$ cat config.mk
export PLATFORM = asap7
export DESIGN_NAME = alu_bus_sequencer
export DESIGN_NICKNAME = d
export VERILOG_FILES = /design/src/rtl/alu_seq_pkg.sv /design/src/rtl/alu_result_capture.sv /design/src/rtl/alu_bus_sequencer.sv
export SDC_FILE = /design/constraint.sdc
export NUM_CORES = 1
export LEC_CHECK = 0
export BUFFER_PORTS_ARGS = -buffer_cell BUFx4_ASAP7_75t_R
export CAP_MARGIN = 25
export CORE_MARGIN = 1
export CORE_UTILIZATION = 24
export CORNER = BC
export DETAILED_ROUTE_END_ITERATION = 6
export GPL_ROUTABILITY_DRIVEN = 0
export SLEW_MARGIN = 20
export SYNTH_ARGS = -nofsm -noshare
export SYNTH_HDL_FRONTEND = slang
export SYNTH_SLANG_ARGS = --single-unit
export TNS_END_PERCENT = 1
$ cat constraint.sdc
# times in ps, capacitances in fF
create_clock -name clk -period 300 [get_ports clk]
set_clock_uncertainty 5 [all_clocks]
set_input_delay 30 -clock clk [delete_from_list [all_inputs] [get_ports clk]]
set_output_delay 30 -clock clk [all_outputs]
set_load 3 [all_outputs]
$ cat src/rtl/alu_seq_pkg.sv
// alu_seq_pkg: shared types and constants for the ALU bus sequencer.
package alu_seq_pkg;

  typedef enum logic [2:0] {
    S_IDLE,
    S_START,
    S_FEED,
    S_WAIT,
    S_DONE
  } seq_state_e;

  localparam logic [1:0] OP_ADD = 2'b00;
  localparam logic [1:0] OP_SUB = 2'b01;
  localparam logic [1:0] OP_MUL = 2'b10;
  localparam logic [1:0] OP_DIV = 2'b11;

  // Result reported when the ALU never signals END.
  localparam logic [15:0] TIMEOUT_RESULT = 16'hFFFF;

  // Divide needs a divisor byte on top of the two dividend bytes.
  function automatic logic [1:0] nbytes_for_op(input logic [1:0] op);
    return (op == OP_DIV) ? 2'd3 : 2'd2;
  endfunction

endpackage

$ cat src/rtl/alu_result_capture.sv
// alu_result_capture: two-deep history of the ALU outbus. Entries that were
// never sampled since the last clear read back as zero.
module alu_result_capture #(
  parameter int DATA_W = 8
) (
  input  logic                clk,
  input  logic                reset,
  input  logic                clear,
  input  logic                shift_en,
  input  logic [DATA_W-1:0]   din,
  output logic [2*DATA_W-1:0] word
);

  logic [DATA_W-1:0] hist1_q;
  logic [DATA_W-1:0] hist0_q;
  logic [1:0]        cnt_q;

  // Shift register plus saturating count of valid samples.
  always_ff @(posedge clk or negedge reset) begin
    if (!reset) begin
      hist1_q <= '0;
      hist0_q <= '0;
      cnt_q   <= 2'd0;
    end else if (clear) begin
      hist1_q <= '0;
      hist0_q <= '0;
      cnt_q   <= 2'd0;
    end else if (shift_en) begin
      hist1_q <= hist0_q;
      hist0_q <= din;
      if (cnt_q != 2'd2) cnt_q <= cnt_q + 2'd1;
    end
  end

  assign word = {(cnt_q == 2'd2) ? hist1_q : {DATA_W{1'b0}},
                 (cnt_q != 2'd0) ? hist0_q : {DATA_W{1'b0}}};

endmodule

$ cat src/rtl/alu_bus_sequencer.sv
// alu_bus_sequencer: turns one request into the ALU's BEGIN / operand-stream /
// END protocol and returns the 16-bit result over a valid/ready handshake.
// Optional END watchdog: define ALU_SEQ_WDOG_EN.
//
// state   | meaning
// S_IDLE  | waiting for a request (req_ready high)
// S_START | one-cycle BEGIN pulse
// S_FEED  | one operand byte per cycle on alu_inbus
// S_WAIT  | waiting for alu_end (or watchdog expiry)
// S_DONE  | result presented until rsp_ready
module alu_bus_sequencer
  import alu_seq_pkg::*;
#(
  parameter int MAX_WAIT = 64,
  parameter int DATA_W   = 8
) (
  input  logic                clk,
  input  logic                reset,
  input  logic                req_valid,
  output logic                req_ready,
  input  logic [1:0]          req_op,
  input  logic [DATA_W-1:0]   req_b0,
  input  logic [DATA_W-1:0]   req_b1,
  input  logic [DATA_W-1:0]   req_b2,
  output logic                alu_begin,
  output logic [1:0]          alu_op_code,
  output logic [DATA_W-1:0]   alu_inbus,
  input  logic [DATA_W-1:0]   alu_outbus,
  input  logic                alu_end,
  output logic                rsp_valid,
  input  logic                rsp_ready,
  output logic [2*DATA_W-1:0] rsp_data,
  output logic                rsp_err
);

  seq_state_e          state_q, state_d;
  logic                started_q;
  logic [1:0]          idx_q, idx_d;
  logic [1:0]          op_q;
  logic [1:0]          nbytes_q;
  logic [DATA_W-1:0]   byte0_q, byte1_q, byte2_q;
  logic [2*DATA_W-1:0] rsp_data_q;
  logic                rsp_err_q;
  logic [2*DATA_W-1:0] cap_word;
  logic                load_req, load_rsp, err_d, timeout, shift_en;

`ifdef ALU_SEQ_WDOG_EN
  localparam int WCNT_W = $clog2(MAX_WAIT + 1);
  logic [WCNT_W-1:0] wait_cnt_q;

  // Held at zero outside WAIT, so it is already clear on WAIT entry.
  always_ff @(posedge clk or negedge reset) begin
    if (!reset)                 wait_cnt_q <= '0;
    else if (state_q != S_WAIT) wait_cnt_q <= '0;
    else                        wait_cnt_q <= wait_cnt_q + 1'b1;
  end
`else
  logic unused_max_wait;
  assign unused_max_wait = (MAX_WAIT > 0);
`endif

  alu_result_capture #(.DATA_W(DATA_W)) u_capture (
    .clk      (clk),
    .reset    (reset),
    .clear    (load_req),
    .shift_en (shift_en),
    .din      (alu_outbus),
    .word     (cap_word)
  );

  // Next-state and per-state outputs.
  always_comb begin
    state_d   = state_q;
    idx_d     = idx_q;
    alu_begin = 1'b0;
    alu_inbus = '0;
    load_req  = 1'b0;
    load_rsp  = 1'b0;
    err_d     = 1'b0;
    timeout   = 1'b0;
    shift_en  = 1'b0;
    case (state_q)
      S_IDLE: begin
        if (req_valid && req_ready) begin
          load_req = 1'b1;
          state_d  = S_START;
        end
      end
      S_START: begin
        alu_begin = 1'b1;
        idx_d     = 2'd0;
        if (alu_end) begin
          load_rsp = 1'b1;
          err_d    = 1'b1;
          state_d  = S_DONE;
        end else begin
          state_d = S_FEED;
        end
      end
      S_FEED: begin
        alu_inbus = (idx_q == 2'd0) ? byte0_q :
                    (idx_q == 2'd1) ? byte1_q : byte2_q;
        shift_en  = 1'b1;
        if (alu_end) begin
          load_rsp = 1'b1;
          err_d    = 1'b1;
          state_d  = S_DONE;
        end else begin
          idx_d = idx_q + 2'd1;
          if (idx_q == nbytes_q - 2'd1) state_d = S_WAIT;
        end
      end
      S_WAIT: begin
        shift_en = 1'b1;
        if (alu_end) begin
          load_rsp = 1'b1;
          state_d  = S_DONE;
        end
`ifdef ALU_SEQ_WDOG_EN
        // This WAIT cycle brings the count to MAX_WAIT; END above wins.
        else if (wait_cnt_q == WCNT_W'(MAX_WAIT - 1)) begin
          load_rsp = 1'b1;
          err_d    = 1'b1;
          timeout  = 1'b1;
          state_d  = S_DONE;
        end
`endif
      end
      S_DONE: begin
        if (rsp_ready) state_d = S_IDLE;
      end
      default: state_d = S_IDLE;
    endcase
  end

  // State register; started_q keeps req_ready low until the first clock after reset.
  always_ff @(posedge clk or negedge reset) begin
    if (!reset) begin
      state_q   <= S_IDLE;
      started_q <= 1'b0;
      idx_q     <= 2'd0;
    end else begin
      state_q   <= state_d;
      started_q <= 1'b1;
      idx_q     <= idx_d;
    end
  end

  // Request latch, loaded on acceptance.
  always_ff @(posedge clk or negedge reset) begin
    if (!reset) begin
      op_q     <= OP_ADD;
      nbytes_q <= 2'd0;
      byte0_q  <= '0;
      byte1_q  <= '0;
      byte2_q  <= '0;
    end else if (load_req) begin
      op_q     <= req_op;
      nbytes_q <= nbytes_for_op(req_op);
      byte0_q  <= req_b0;
      byte1_q  <= req_b1;
      byte2_q  <= req_b2;
    end
  end

  // Response register, held until the next result loads.
  always_ff @(posedge clk or negedge reset) begin
    if (!reset) begin
      rsp_data_q <= '0;
      rsp_err_q  <= 1'b0;
    end else if (load_rsp) begin
      rsp_data_q <= timeout ? (2*DATA_W)'(TIMEOUT_RESULT) : cap_word;
      rsp_err_q  <= err_d;
    end
  end

  assign req_ready   = (state_q == S_IDLE) && started_q;
  assign alu_op_code = (state_q == S_IDLE) ? OP_ADD : op_q;
  assign rsp_valid   = (state_q == S_DONE);
  assign rsp_data    = rsp_data_q;
  assign rsp_err     = rsp_err_q;

endmodule

* Word-level counts from Yosys, hierarchy flattened
Cells that the tools add are included.
** Cells by class
- Bitwise gates (word level) :: 0
- $lt $le $gt $ge :: 0
- $add $sub $neg :: 3
- Reductions and logical operators :: 14
- Divide/modulo/power cells :: 0
- Eq/ne operators :: 14
- Muxes and demuxes :: 30
- $mul :: 0
- Shift-type cells :: 0
** Operators with widths (number)
- two-way mux 8 bit :: 9
- two-way mux 3 bit :: 6
- case mux 3 bit (5 select lines) :: 1
- two-way mux 2 bit :: 5
- two-way mux 1 bit :: 8
- != test 2 bit, second input constant :: 4
- nonzero test 2 bit :: 4
- equality test 3 x 2 -> 1 bit, second input constant :: 2
- adder 2 x 1 -> 2 bit, second input constant :: 2
- equality test 2 bit, second input constant :: 2
- case mux 2 bit (2 select lines) :: 1
- AND reduction 2 bit :: 2
- AND reduction 4 bit :: 1
- OR reduction 2 bit :: 2
- equality test 3 x 1 -> 1 bit, second input constant :: 1
- equality test 3 bit, second input constant :: 1
- logical NOT 3 bit :: 1
- != test 3 bit, second input constant :: 1
- OR reduction 3 bit :: 1
- equality test 2 x 1 -> 1 bit, second input constant :: 1
- equality test 2 bit :: 1
- logical AND 1 bit :: 2
- logical NOT 2 bit :: 1
- != test 2 x 1 -> 1 bit, second input constant :: 1
- subtractor 2 x 1 -> 2 bit, second input constant :: 1
** Storage, ports and cells
- Output and inout bits :: 30
- Bits in writable memories :: 0
- Latch bits :: 0
- Input bits :: 39
- Register bits :: 69
- Bits in read-only memories :: 0
- Memories kept :: 0
- Word-level logic and storage cells :: 74

* Depth between registers and ports, before layout
Gate-level depths: netlist of run 1.
- Word-level depth :: 7
- Mapped depth :: 7
- Mapped depth without buffers :: 4

* Modules after synthesis
From an unflattened synthesis of run 1, not the netlist that was laid out.
** Unflattened totals
- Cell total of the unflattened synthesis :: 345
- Area total of the unflattened synthesis :: 50.418 sq um
** Modules (own cells, without submodules)
- alu_bus_sequencer :: sequential area each 19.333 sq um, cells an instance 255, area an instance 36.683 sq um, instances 1
- alu_result_capture :: sequential area each 6.823 sq um, cells an instance 90, area an instance 13.734 sq um, instances 1

* Worst setup path after synthesis of run 1
No wires, ideal clock.
- Path kind :: register to register
- Start :: register state_q[0]
- End :: register byte1_q[0]
- Path buffers :: 2
- Arrival time :: 161.9 ps
- Data required time :: 280.3 ps
- Period minus slack after synthesis :: 181.6 ps
- Cell stages (with the launch flop) :: 7
- Setup slack :: 118.4 ps
- Library setup time :: 14.7 ps
- Path through :: DFFASRHQNx1 NAND2x1 OR4x1 BUFx2 BUFx3 NAND2x1 OA21x2
** On the way
- Cells in the longest elaborated chain, start to end :: 5
** RTL lines
- start, declared :: line alu_bus_sequencer.sv:36 : seq_state_e state_q, state_d;
- start signal, assigned :: line alu_bus_sequencer.sv:143 : state_q <= state_d;
- logical NOT 3 bit (*) :: line alu_bus_sequencer.sv:82, alu_bus_sequencer.sv:177
- logical AND 1 bit :: line alu_bus_sequencer.sv:177 : assign req_ready = (state_q == S_IDLE) && started_q;
- logical AND 1 bit :: line alu_bus_sequencer.sv:84 : if (req_valid && req_ready) begin
- two-way mux 1 bit :: line alu_bus_sequencer.sv:84
- two-way mux 1 bit (*) :: line alu_bus_sequencer.sv:82 : case (state_q)
- end signal, assigned :: line alu_bus_sequencer.sv:161 : byte1_q <= req_b1;
- end, declared :: line alu_bus_sequencer.sv:41 : logic [DATA_W-1:0] byte0_q, byte1_q, byte2_q;
Every way passes the cells marked *; elsewhere a longest branch is shown, timed or not.
A chain may end at the register's enable or synchronous reset.

* Worst setup path after layout of run 1
- Start :: register idx_q[0]
- End :: output alu_inbus[5]
** On the way
- Cells in the longest elaborated chain, start to end :: 4
- Elaborated cells on any way between the ends :: 5
- Those cells by class :: 1 x eq/ne; 3 x mux; 1 x reduce/logical
** RTL lines
- start, declared :: line alu_bus_sequencer.sv:38 : logic [1:0] idx_q, idx_d;
- start signal, assigned :: line alu_bus_sequencer.sv:145 : idx_q <= idx_d;
- equality test 2 x 1 -> 1 bit :: line alu_bus_sequencer.sv:102 : (idx_q == 2'd1) ? byte1_q : byte2_q;
- two-way mux 8 bit :: line alu_bus_sequencer.sv:102
- two-way mux 8 bit (*) :: line alu_bus_sequencer.sv:101 : alu_inbus = (idx_q == 2'd0) ? byte0_q :
- two-way mux 8 bit (*) :: line alu_bus_sequencer.sv:82
- end, declared :: line alu_bus_sequencer.sv:27 : output logic [DATA_W-1:0] alu_inbus,
Marks and branches as above.

==> flow_summary.yaml, run 1 <==
synthesis:
  synth_seq_area_share_pct: 54.4
  yosysTopAreaCellShare_pct: 54.4
  netlist-cell-type-count: 24
  post-synth-top-area-cell: "DFFASRHQNx1"
  ys_seq_elements: 69
  synthesis.area_um2: 48.1
  syn_area_per_cell_um2: 0.156
  synthCells: 309
  synth_warnings: 1
  ys_top_cells_by_area: "DFFASRHQNx1 (54%), OA211x2 (5.8%), OAI21x1 (4.1%), NAND2x1 (4.0%), NOR2x1 (4.0%)"
timing:
  slew_headroom_pct: 37.3
  fin_crit_sh_pct: 88.2
  hold_viol: 15
  setup_viol: 0
  finalCriticalPeriod_ps: 264
  timing.hold.ws_ps: -13.6
  setup_tns_ps: 0
  fmax_mhz: 3780
  timing.final.max_slew_violations: 0
  tightest_slew_ps: 201
  rsz0062_at_grt: "no"
final_layout:
  layout_common_cells: "BUFx4 (77), TIEHIx1 (70), DFFASRHQNx1 (69)"
  nFillCells: 912
  antenna_cells: 0
  syn2layout_area_growth_pct: 32.9
  drive_gt1_share_pct: 38.2
  seqCellArea_um2: 26.2
  nets: 516
  multi_input_area_um2: 18.4
  layout.cells.most_common: "BUFx4"
  final_cell_area_um2: 63.9
worst_setup_path:
  start_kind: "flop"
  worst_ep_required_time_ps: 265
  path_cells: "INVx1, OA211x2, AOI211x1, BUFx4"
  crit_fanout: 13
  crit_type: "reg2out"
  cpPeakStageDelay_ps: 71
  cp_slowest_cell: "DFFASRHQNx1"
  crit_path_end_kind: "primary output"
  worstPathArrival_ps: 229
flow_run:
  drv_cap: 0
pwr:
  leakage_nw: 29.5
  sequentialPowerShare_pct: 39.4
  peakVddDrop_mv: 5.51
  total_power_w: 0.00162
  netSwitchingPower_w: 0.000604
  p_clk_share_pct: 15.2
  powerDensity_nw_per_um2: 25400
  swShare_pct: 37.2
  pwr-share-comb_pct: 45.4
  intPower_w: 0.00102
cts:
  cts_tree: "done"
  clk_pin_slew_ps: 19
  clockRootBuffer: "BUFx4"
  postCtsSetupBuffers: 0
  clock_path_buffers: 2
  clock_latency_ps: 47
  numCtsBuffers: 9
  clkSinkCount: 69
  htreeDepth: 3
  ctsResizeCount: 0
  cts_hold_buf: 27
placed_design:
  numPortBuffers: 68
  dp_hpwl_um: 727
  placed_cell_area_um2: 59.7
die:
  die_h_um: 16.2
  die_w_um: 16.2
  die_area_um2: 261
  core-area_um2: 198
  ios: 69
  initial_core_util_pct: 24.3
  num_rows: 52
drt:
  vias_per_cell: 5.81
  antenna_left: 0
  drt_iter0_drc: 74
  wl_per_cell_um: 1.72
  drt_wl_total_um: 1010
  route.detailed.drc: 0
  num_vias: 3404
  dr.pass1.iters: 3
global_route:
  grtUsageTotal_pct: 4.83
  grt_max_degree: 70
  grt_pass1_wl_um: 1610
  grt_overflow_total: 0
  grt_pass1_vias: 3211
outcome:
  violations: "hold timing"
  status: "finished with violations"
worst_hold_path:
  hold_class: "in2async"
-- flip-flops by register name, indices dropped and copies added (netlist names) --
register,flops
byte0_q,8
byte1_q,8
byte2_q,8
idx_q,2
nbytes_q,2
op_q,2
rsp_data,16
rsp_err,1
started_q,1
state_q,3
u_capture.cnt_q,2
u_capture.hist0_q,8
u_capture.hist1_q,8
-- metal layers --
metal | routed length, µm | vias up | global-route usage, %
M1 | - | 1301 | -
M2 | 396 | 1897 | 10.7
M3 | 493 | 171 | 9.44
M4 | 91 | 35 | 2.27
M5 | 28 | 0 | 1.24
M6 | 0 | 0 | 0
M7 | 0 | - | 0
-- final cells by class --
class                   count  area share [%]
well taps                 104            4.74
multi-input cells         182            28.8
clock buffers              10            1.80
tie cells                  70            4.79
repair buffers            107            15.5
inverters                  38            2.60
flip-flops and latches     69            40.9
clock inverters             6           0.844
-- final timing paths --
path	startpoint	to	slack, ps	cells past startpoint
min reg2reg	rsp_data[12]	rsp_data[12]	33	1
max in group asynchronous	reset	byte2_q[0]	240	1
min	reset	rsp_data[13]	-14	1
min in group clk	alu_outbus[7]	u_capture.hist0_q[7]	2	2
max reg2reg	state_q[0]	byte1_q[6]	80	5
max	idx_q[0]	alu_inbus[5]	36	4
-- cells in the mapped netlist, drive strengths merged --
library cell and count:
OA211 24, NAND3 1, OR4 1, NOR2 22, AOI211 8, TIEHI 1
AO32 2, NAND2 22, OR3 19, INV 38, BUF 19, OA21 12
AND3 11, AO21 31, XNOR2 1, AND2 3, OAI21 17, OR2 8
DFFASRHQN 69
-- cell families after synthesis --
family	after synthesis	share of synthesized area [%]
compound gates	94	21.9
flops	69	54.4
buf+inv	57	7.25
other cells	1	0.0910
simple gates	87	16.0
xor+xnor	1	0.334
-- worst max-delay path: cells and delay by family, from the launching register on --
family	cells	cell delay (ps)
DFF	1	71
buffers and inverters	2	63
AOI/OAI and AO/OA	2	46
-- per-stage QoR --
| stage | std cells | utilization, % | setup slack [ps] | hold slack, ps |
|---|---|---|---|---|
| detailed placement | 536 | 30.2 | 85.7 | 33.2 |
| finish | 586 | 32.3 | 35.5 | -13.6 |
| global placement | 536 | 30.2 | 88.3 | 32.9 |
| CTS | 579 | 32.0 | 34.6 | 0.517 |
| floorplan | 378 | - | 118 | 8.10 |
| global route | 586 | 32.3 | 26.5 | 0.146 |
-- power by group through the flow --
stage | clock network (W) | logic (W) | registers (W)
floorplan | 0 | 0.000608 | 0.000623
global placement | 0 | 0.000727 | 0.000648
detailed placement | 0 | 0.000731 | 0.000650
CTS | 0.000251 | 0.000742 | 0.000641
global route | 0.000261 | 0.000774 | 0.000650
finish | 0.000247 | 0.000737 | 0.000640
Note: power is estimated with default switching activity, not from simulation.
==> inputs of run 2 (changes only) <==
- CELL_PAD_IN_SITES_DETAIL_PLACEMENT: not set -> 1
- CELL_PAD_IN_SITES_GLOBAL_PLACEMENT: not set -> 1
- PLACE_DENSITY_LB_ADDON: not set -> 0.1
==> flow_summary.yaml, run 2 (synthesis results as in run 1) <==
global_route:
  grt_pass1_wl_um: 1760
  grt.m2_usage_pct: 11.6
  grtUsageTotal_pct: 5.36
  grt_pass1_vias: 3369
  top_usage_layer: "M2"
  grt_overflow_total: 0
  grt_max_degree: 70
  grtUsagem3_pct: 10.7
  m4_usage_pct: 1.85
die:
  die_h_um: 16.2
  core-area_um2: 198
  die_w_um: 16.2
  initial_core_util_pct: 24.3
  ios: 69
  num_rows: 52
  die_area_um2: 261
cts:
  cts_tree: "done"
  numCtsBuffers: 9
  postCtsSetupBuffers: 0
  clock_path_buffers: 2
  htreeDepth: 3
  clkSinkCount: 69
  clock_latency_ps: 46
  clk_pin_slew_ps: 17
  clockRootBuffer: "BUFx4"
timing:
  fin_crit_sh_pct: 87.9
  finalCriticalPeriod_ps: 264
  hold_viol: 4
  timing.hold.ws_ps: -1.05
  timing.final.max_slew_violations: 0
  rsz0062_at_grt: "no"
  fmax_mhz: 3790
  setup_viol: 0
  tightest_slew_ps: 138
  slew_headroom_pct: 56.9
  setup_tns_ps: 0
worst_hold_path:
  hold_class: "in2async"
drt:
  route.detailed.drc: 0
  vias_per_cell: 5.90
  num_vias: 3458
  antenna_left: 0
  dr.pass1.iters: 3
  drt_iter0_drc: 65
  wl_per_cell_um: 1.89
  drt_wl_total_um: 1110
final_layout:
  antenna_cells: 0
  final_cell_area_um2: 64.2
  layout_common_cells: "BUFx4 (77), TIEHIx1 (70), DFFASRHQNx1 (69)"
  drive_gt1_share_pct: 38.2
  largest_reg_flops: 16
  layout.cells.most_common: "BUFx4"
  syn2layout_area_growth_pct: 33.4
  final_util_pct: 32.4
  nets: 517
worst_setup_path:
  path_cells: "BUFx3, INVx1, OR3x1, AOI211x1, BUFx4"
  worstPathArrival_ps: 229
  crit_path_end_kind: "primary output"
  worst_ep_required_time_ps: 265
  crit_fanout: 17
  cpPeakStageDelay_ps: 47
  start_kind: "flop"
  cp_slowest_cell: "OR3x1"
  crit_family: "buffers and inverters"
  regToRegStartpoint: "state_q[1]"
  critPathBufInv: 3
  crit_type: "reg2out"
  critPathLaunch: "state_q[2]"
pwr:
  p_clk_share_pct: 16.1
  leakage_nw: 29.7
  intPower_w: 0.00106
  powerDensity_nw_per_um2: 25700
  pwr-share-comb_pct: 45.0
  sequentialPowerShare_pct: 38.8
  swShare_pct: 35.6
  netSwitchingPower_w: 0.000587
  peakVddDrop_mv: 3.69
outcome:
  status: "finished with violations"
  violations: "hold timing"
flow_run:
  drv_cap: 0
placed_design:
  numPortBuffers: 68
  dp_hpwl_um: 773
  placed_cell_area_um2: 59.9
==> run 2: cell types whose count changed in the layout (fill, tap and decap cells not counted), sizes merged <==
| cell | delta |
|---|---|
| BUF | +6 |
| INV | -6 |
==> run 2: area by class of cell <==
cell class / count / area (µm²)
well taps: 104 / 3.03
tie cells: 70 / 3.06
clock buffers: 15 / 1.82
multi-input cells: 182 / 18.4
repair buffers: 108 / 10.0
fillers: 1124 / 134
inverters: 38 / 1.66
flip-flops and latches: 69 / 26.2
==> run 2: repair_timing <==
| action | in CTS | in global routing |
|---|---|---|
| endpoints found under the hold margin | 27 | 6 |
| hold buffers | 27 | 6 |
| resized for setup | 0 | 0 |
==> run 2: worst paths after layout <==
kind / depth (start not counted) / end / slack [ps]
min reg2reg: 1 / rsp_data[2] / 33
min: 1 / rsp_data[11] / -1
max reg2reg: 5 / u_capture.hist1_q[1] / 75
max: 5 / alu_inbus[3] / 36
max in group asynchronous: 1 / byte2_q[0] / 256
min in group clk: 2 / u_capture.hist0_q[4] / 4
==> run 2: power by group through the flow <==
stage	registers [W]	logic (W)	clock network [W]
2_1_floorplan	0.000623	0.000608	0
3_3_place_gp	0.000653	0.000738	0
3_5_place_dp	0.000652	0.000741	0
4_1_cts	0.000644	0.000751	0.000272
5_1_grt	0.000652	0.000780	0.000285
6_report	0.000640	0.000743	0.000266
==> run 2: layer usage <==
layer / wire length, µm / up-vias
M1: - / 1302
M6: 0 / 0
M2: 460 / 1979
M5: 39 / 0
M3: 538 / 133
M4: 68 / 44
M7: 0 / -
==> run 2: metrics by stage <==
stage | hold WS (ps) | std cells | power [W] | worst slack (ps)
final | -1.05 | 586 | 0.00165 | 36.2
after global routing | 0.147 | 586 | 0.00172 | 21.6
after CTS | 0.575 | 580 | 0.00167 | 29.3
after detailed placement | 33.2 | 538 | 0.00139 | 75.9
after global placement | 33.0 | 538 | 0.00139 | 80.3
after floorplan | 8.10 | 378 | 0.00123 | 118
==> run 2: worst register-to-register path: stages, from the launching register on <==
cell	delay, ps
DFFASRHQNx1	51
INVx1	35
NAND2x1	57
BUFx3	37
NAND2x1	10
OA211x2	27
==> inputs of run 3 (changes only) <==
- CAP_MARGIN: 25 -> 15
- HOLD_SLACK_MARGIN: not set -> 8.0
==> flow_summary.yaml, run 3 (synthesis results as in run 1) <==
final_layout:
  drive_gt1_share_pct: 41.9
  nets: 548
  largest_reg_flops: 16
  final_util_pct: 33.6
  multi_input_area_um2: 18.4
  seqCellArea_um2: 26.2
  layout.cells.most_common: "BUFx4"
  nFillCells: 1158
  layoutNonFillerInstCount: 617
  layout_common_cells: "BUFx4 (77), TIEHIx1 (70), DFFASRHQNx1 (69)"
  antenna_cells: 0
  syn2layout_area_growth_pct: 38.1
pwr:
  pwr-share-comb_pct: 45.3
  swShare_pct: 35.6
  sequentialPowerShare_pct: 38.6
  intPower_w: 0.00107
  p_clk_share_pct: 16.1
  netSwitchingPower_w: 0.000591
  peakVddDrop_mv: 3.69
  leakage_nw: 31.0
  powerDensity_nw_per_um2: 25000
cts:
  numCtsBuffers: 9
  htreeDepth: 3
  clock_latency_ps: 46
  clockRootBuffer: "BUFx4"
  cts_tree: "done"
  ctsResizeCount: 0
  postCtsSetupBuffers: 0
  cts_hold_buf: 61
  clkSinkCount: 69
  clk_pin_slew_ps: 17
  clock_path_buffers: 2
timing:
  rsz0062_at_grt: "no"
  setup_viol: 0
  finalCriticalPeriod_ps: 265
  tightest_slew_ps: 138
  timing.final.max_slew_violations: 0
  slew_headroom_pct: 56.9
  fin_crit_sh_pct: 88.5
  hold_viol: 0
  fmax_mhz: 3770
  setup_tns_ps: 0
die:
  num_rows: 52
  die_w_um: 16.2
  die_area_um2: 261
  initial_core_util_pct: 24.3
  ios: 69
  die_h_um: 16.2
  core-area_um2: 198
worst_setup_path:
  critPathLaunch: "state_q[2]"
  crit_family: "buffers and inverters"
  start_kind: "flop"
  path_cells: "BUFx3, INVx1, OR3x1, AOI211x1, BUFx4"
  critical_path.endpoint: "alu_inbus[3]"
  r2r_slack_ps: 74
  crit_fanout: 17
  cp_slowest_cell: "OR3x1"
  critPathBufInv: 3
  r2r-end: "u_capture.hist1_q[1]"
  crit_path_end_kind: "primary output"
  cpPeakStageDelay_ps: 48
  path_depth: 5
  worst_ep_required_time_ps: 265
  regToRegStartpoint: "state_q[1]"
  reg2regPathDepth: 5
  worstPathArrival_ps: 230
  crit_type: "reg2out"
drt:
  top_layer: "M5"
  route.detailed.drc: 0
  drt_wl_total_um: 1120
  num_vias: 3610
  dr.pass1.iters: 3
  m2_length_um: 462
  antenna_left: 0
  vias_per_cell: 5.85
  drt_iter0_drc: 65
  wl_m4_um: 68
  wl_per_cell_um: 1.82
  dr_wl_m3_um: 552
placed_design:
  dp_cells: 538
  numPortBuffers: 68
  dp_hpwl_um: 773
global_route:
  grt_overflow_total: 0
  grt_pass1_vias: 3544
  grt_max_degree: 70
  grtUsageTotal_pct: 5.48
  grt_pass1_wl_um: 1800
worst_hold_path:
  hold_class: "in2async"
outcome:
  status: "finished clean"
flow_run:
  drv_cap: 0
-- run 3: worst min-delay path by stage --
| stage | startpoint | end | cells past startpoint |
|---|---|---|---|
| after floorplan | reset | byte0_q[0] | 0 |
| after global placement | rsp_data[2] | rsp_data[2] | 1 |
| after detailed placement | rsp_data[2] | rsp_data[2] | 1 |
| after CTS | req_b2[3] | byte2_q[3] | 3 |
| after global routing | alu_outbus[7] | u_capture.hist0_q[7] | 3 |
| final | reset | rsp_data[11] | 2 |
-- run 3: power groups by stage --
stage | Combinational [W] | Clock, W | Sequential, W
finish | 0.000752 | 0.000267 | 0.000641
global placement | 0.000738 | 0 | 0.000653
floorplan | 0.000608 | 0 | 0.000623
global route | 0.000790 | 0.000285 | 0.000652
detailed placement | 0.000741 | 0 | 0.000652
CTS | 0.000760 | 0.000272 | 0.000644
-- run 3: area by class of cell --
cell class	instances	area share, %
Sequential cell	69	39.4
Multi-Input combinational cell	182	27.7
Clock buffer	15	2.74
Tap cell	104	4.57
Inverter	38	2.50
Timing Repair Buffer	139	18.5
Tie cell	70	4.61
-- run 3: metal layers --
| layer | up-vias | track usage [%] |
|---|---|---|
| M7 | - | 0 |
| M6 | 0 | 0 |
| M1 | 1364 | - |
| M3 | 143 | 11.1 |
| M2 | 2059 | 11.7 |
| M5 | 0 | 2.11 |
| M4 | 44 | 1.84 |
-- run 3: worst register-to-register path: stages (launching register included) --
cell         delay, ps
DFFASRHQNx1         51
INVx1               35
NAND2x1             57
BUFx3               37
NAND2x1             10
OA211x2             27
-- run 3: stage by stage --
step	power, W	hold WS [ps]	setup WS [ps]	instance area (µm²)
after floorplan	0.00123	8.10	118	51.1
after global placement	0.00139	33.0	80.3	59.9
after detailed placement	0.00139	33.2	75.9	59.9
after CTS	0.00168	8.11	29.3	66.2
after global routing	0.00173	11.6	21.6	66.4
final	0.00166	10.3	34.6	66.4
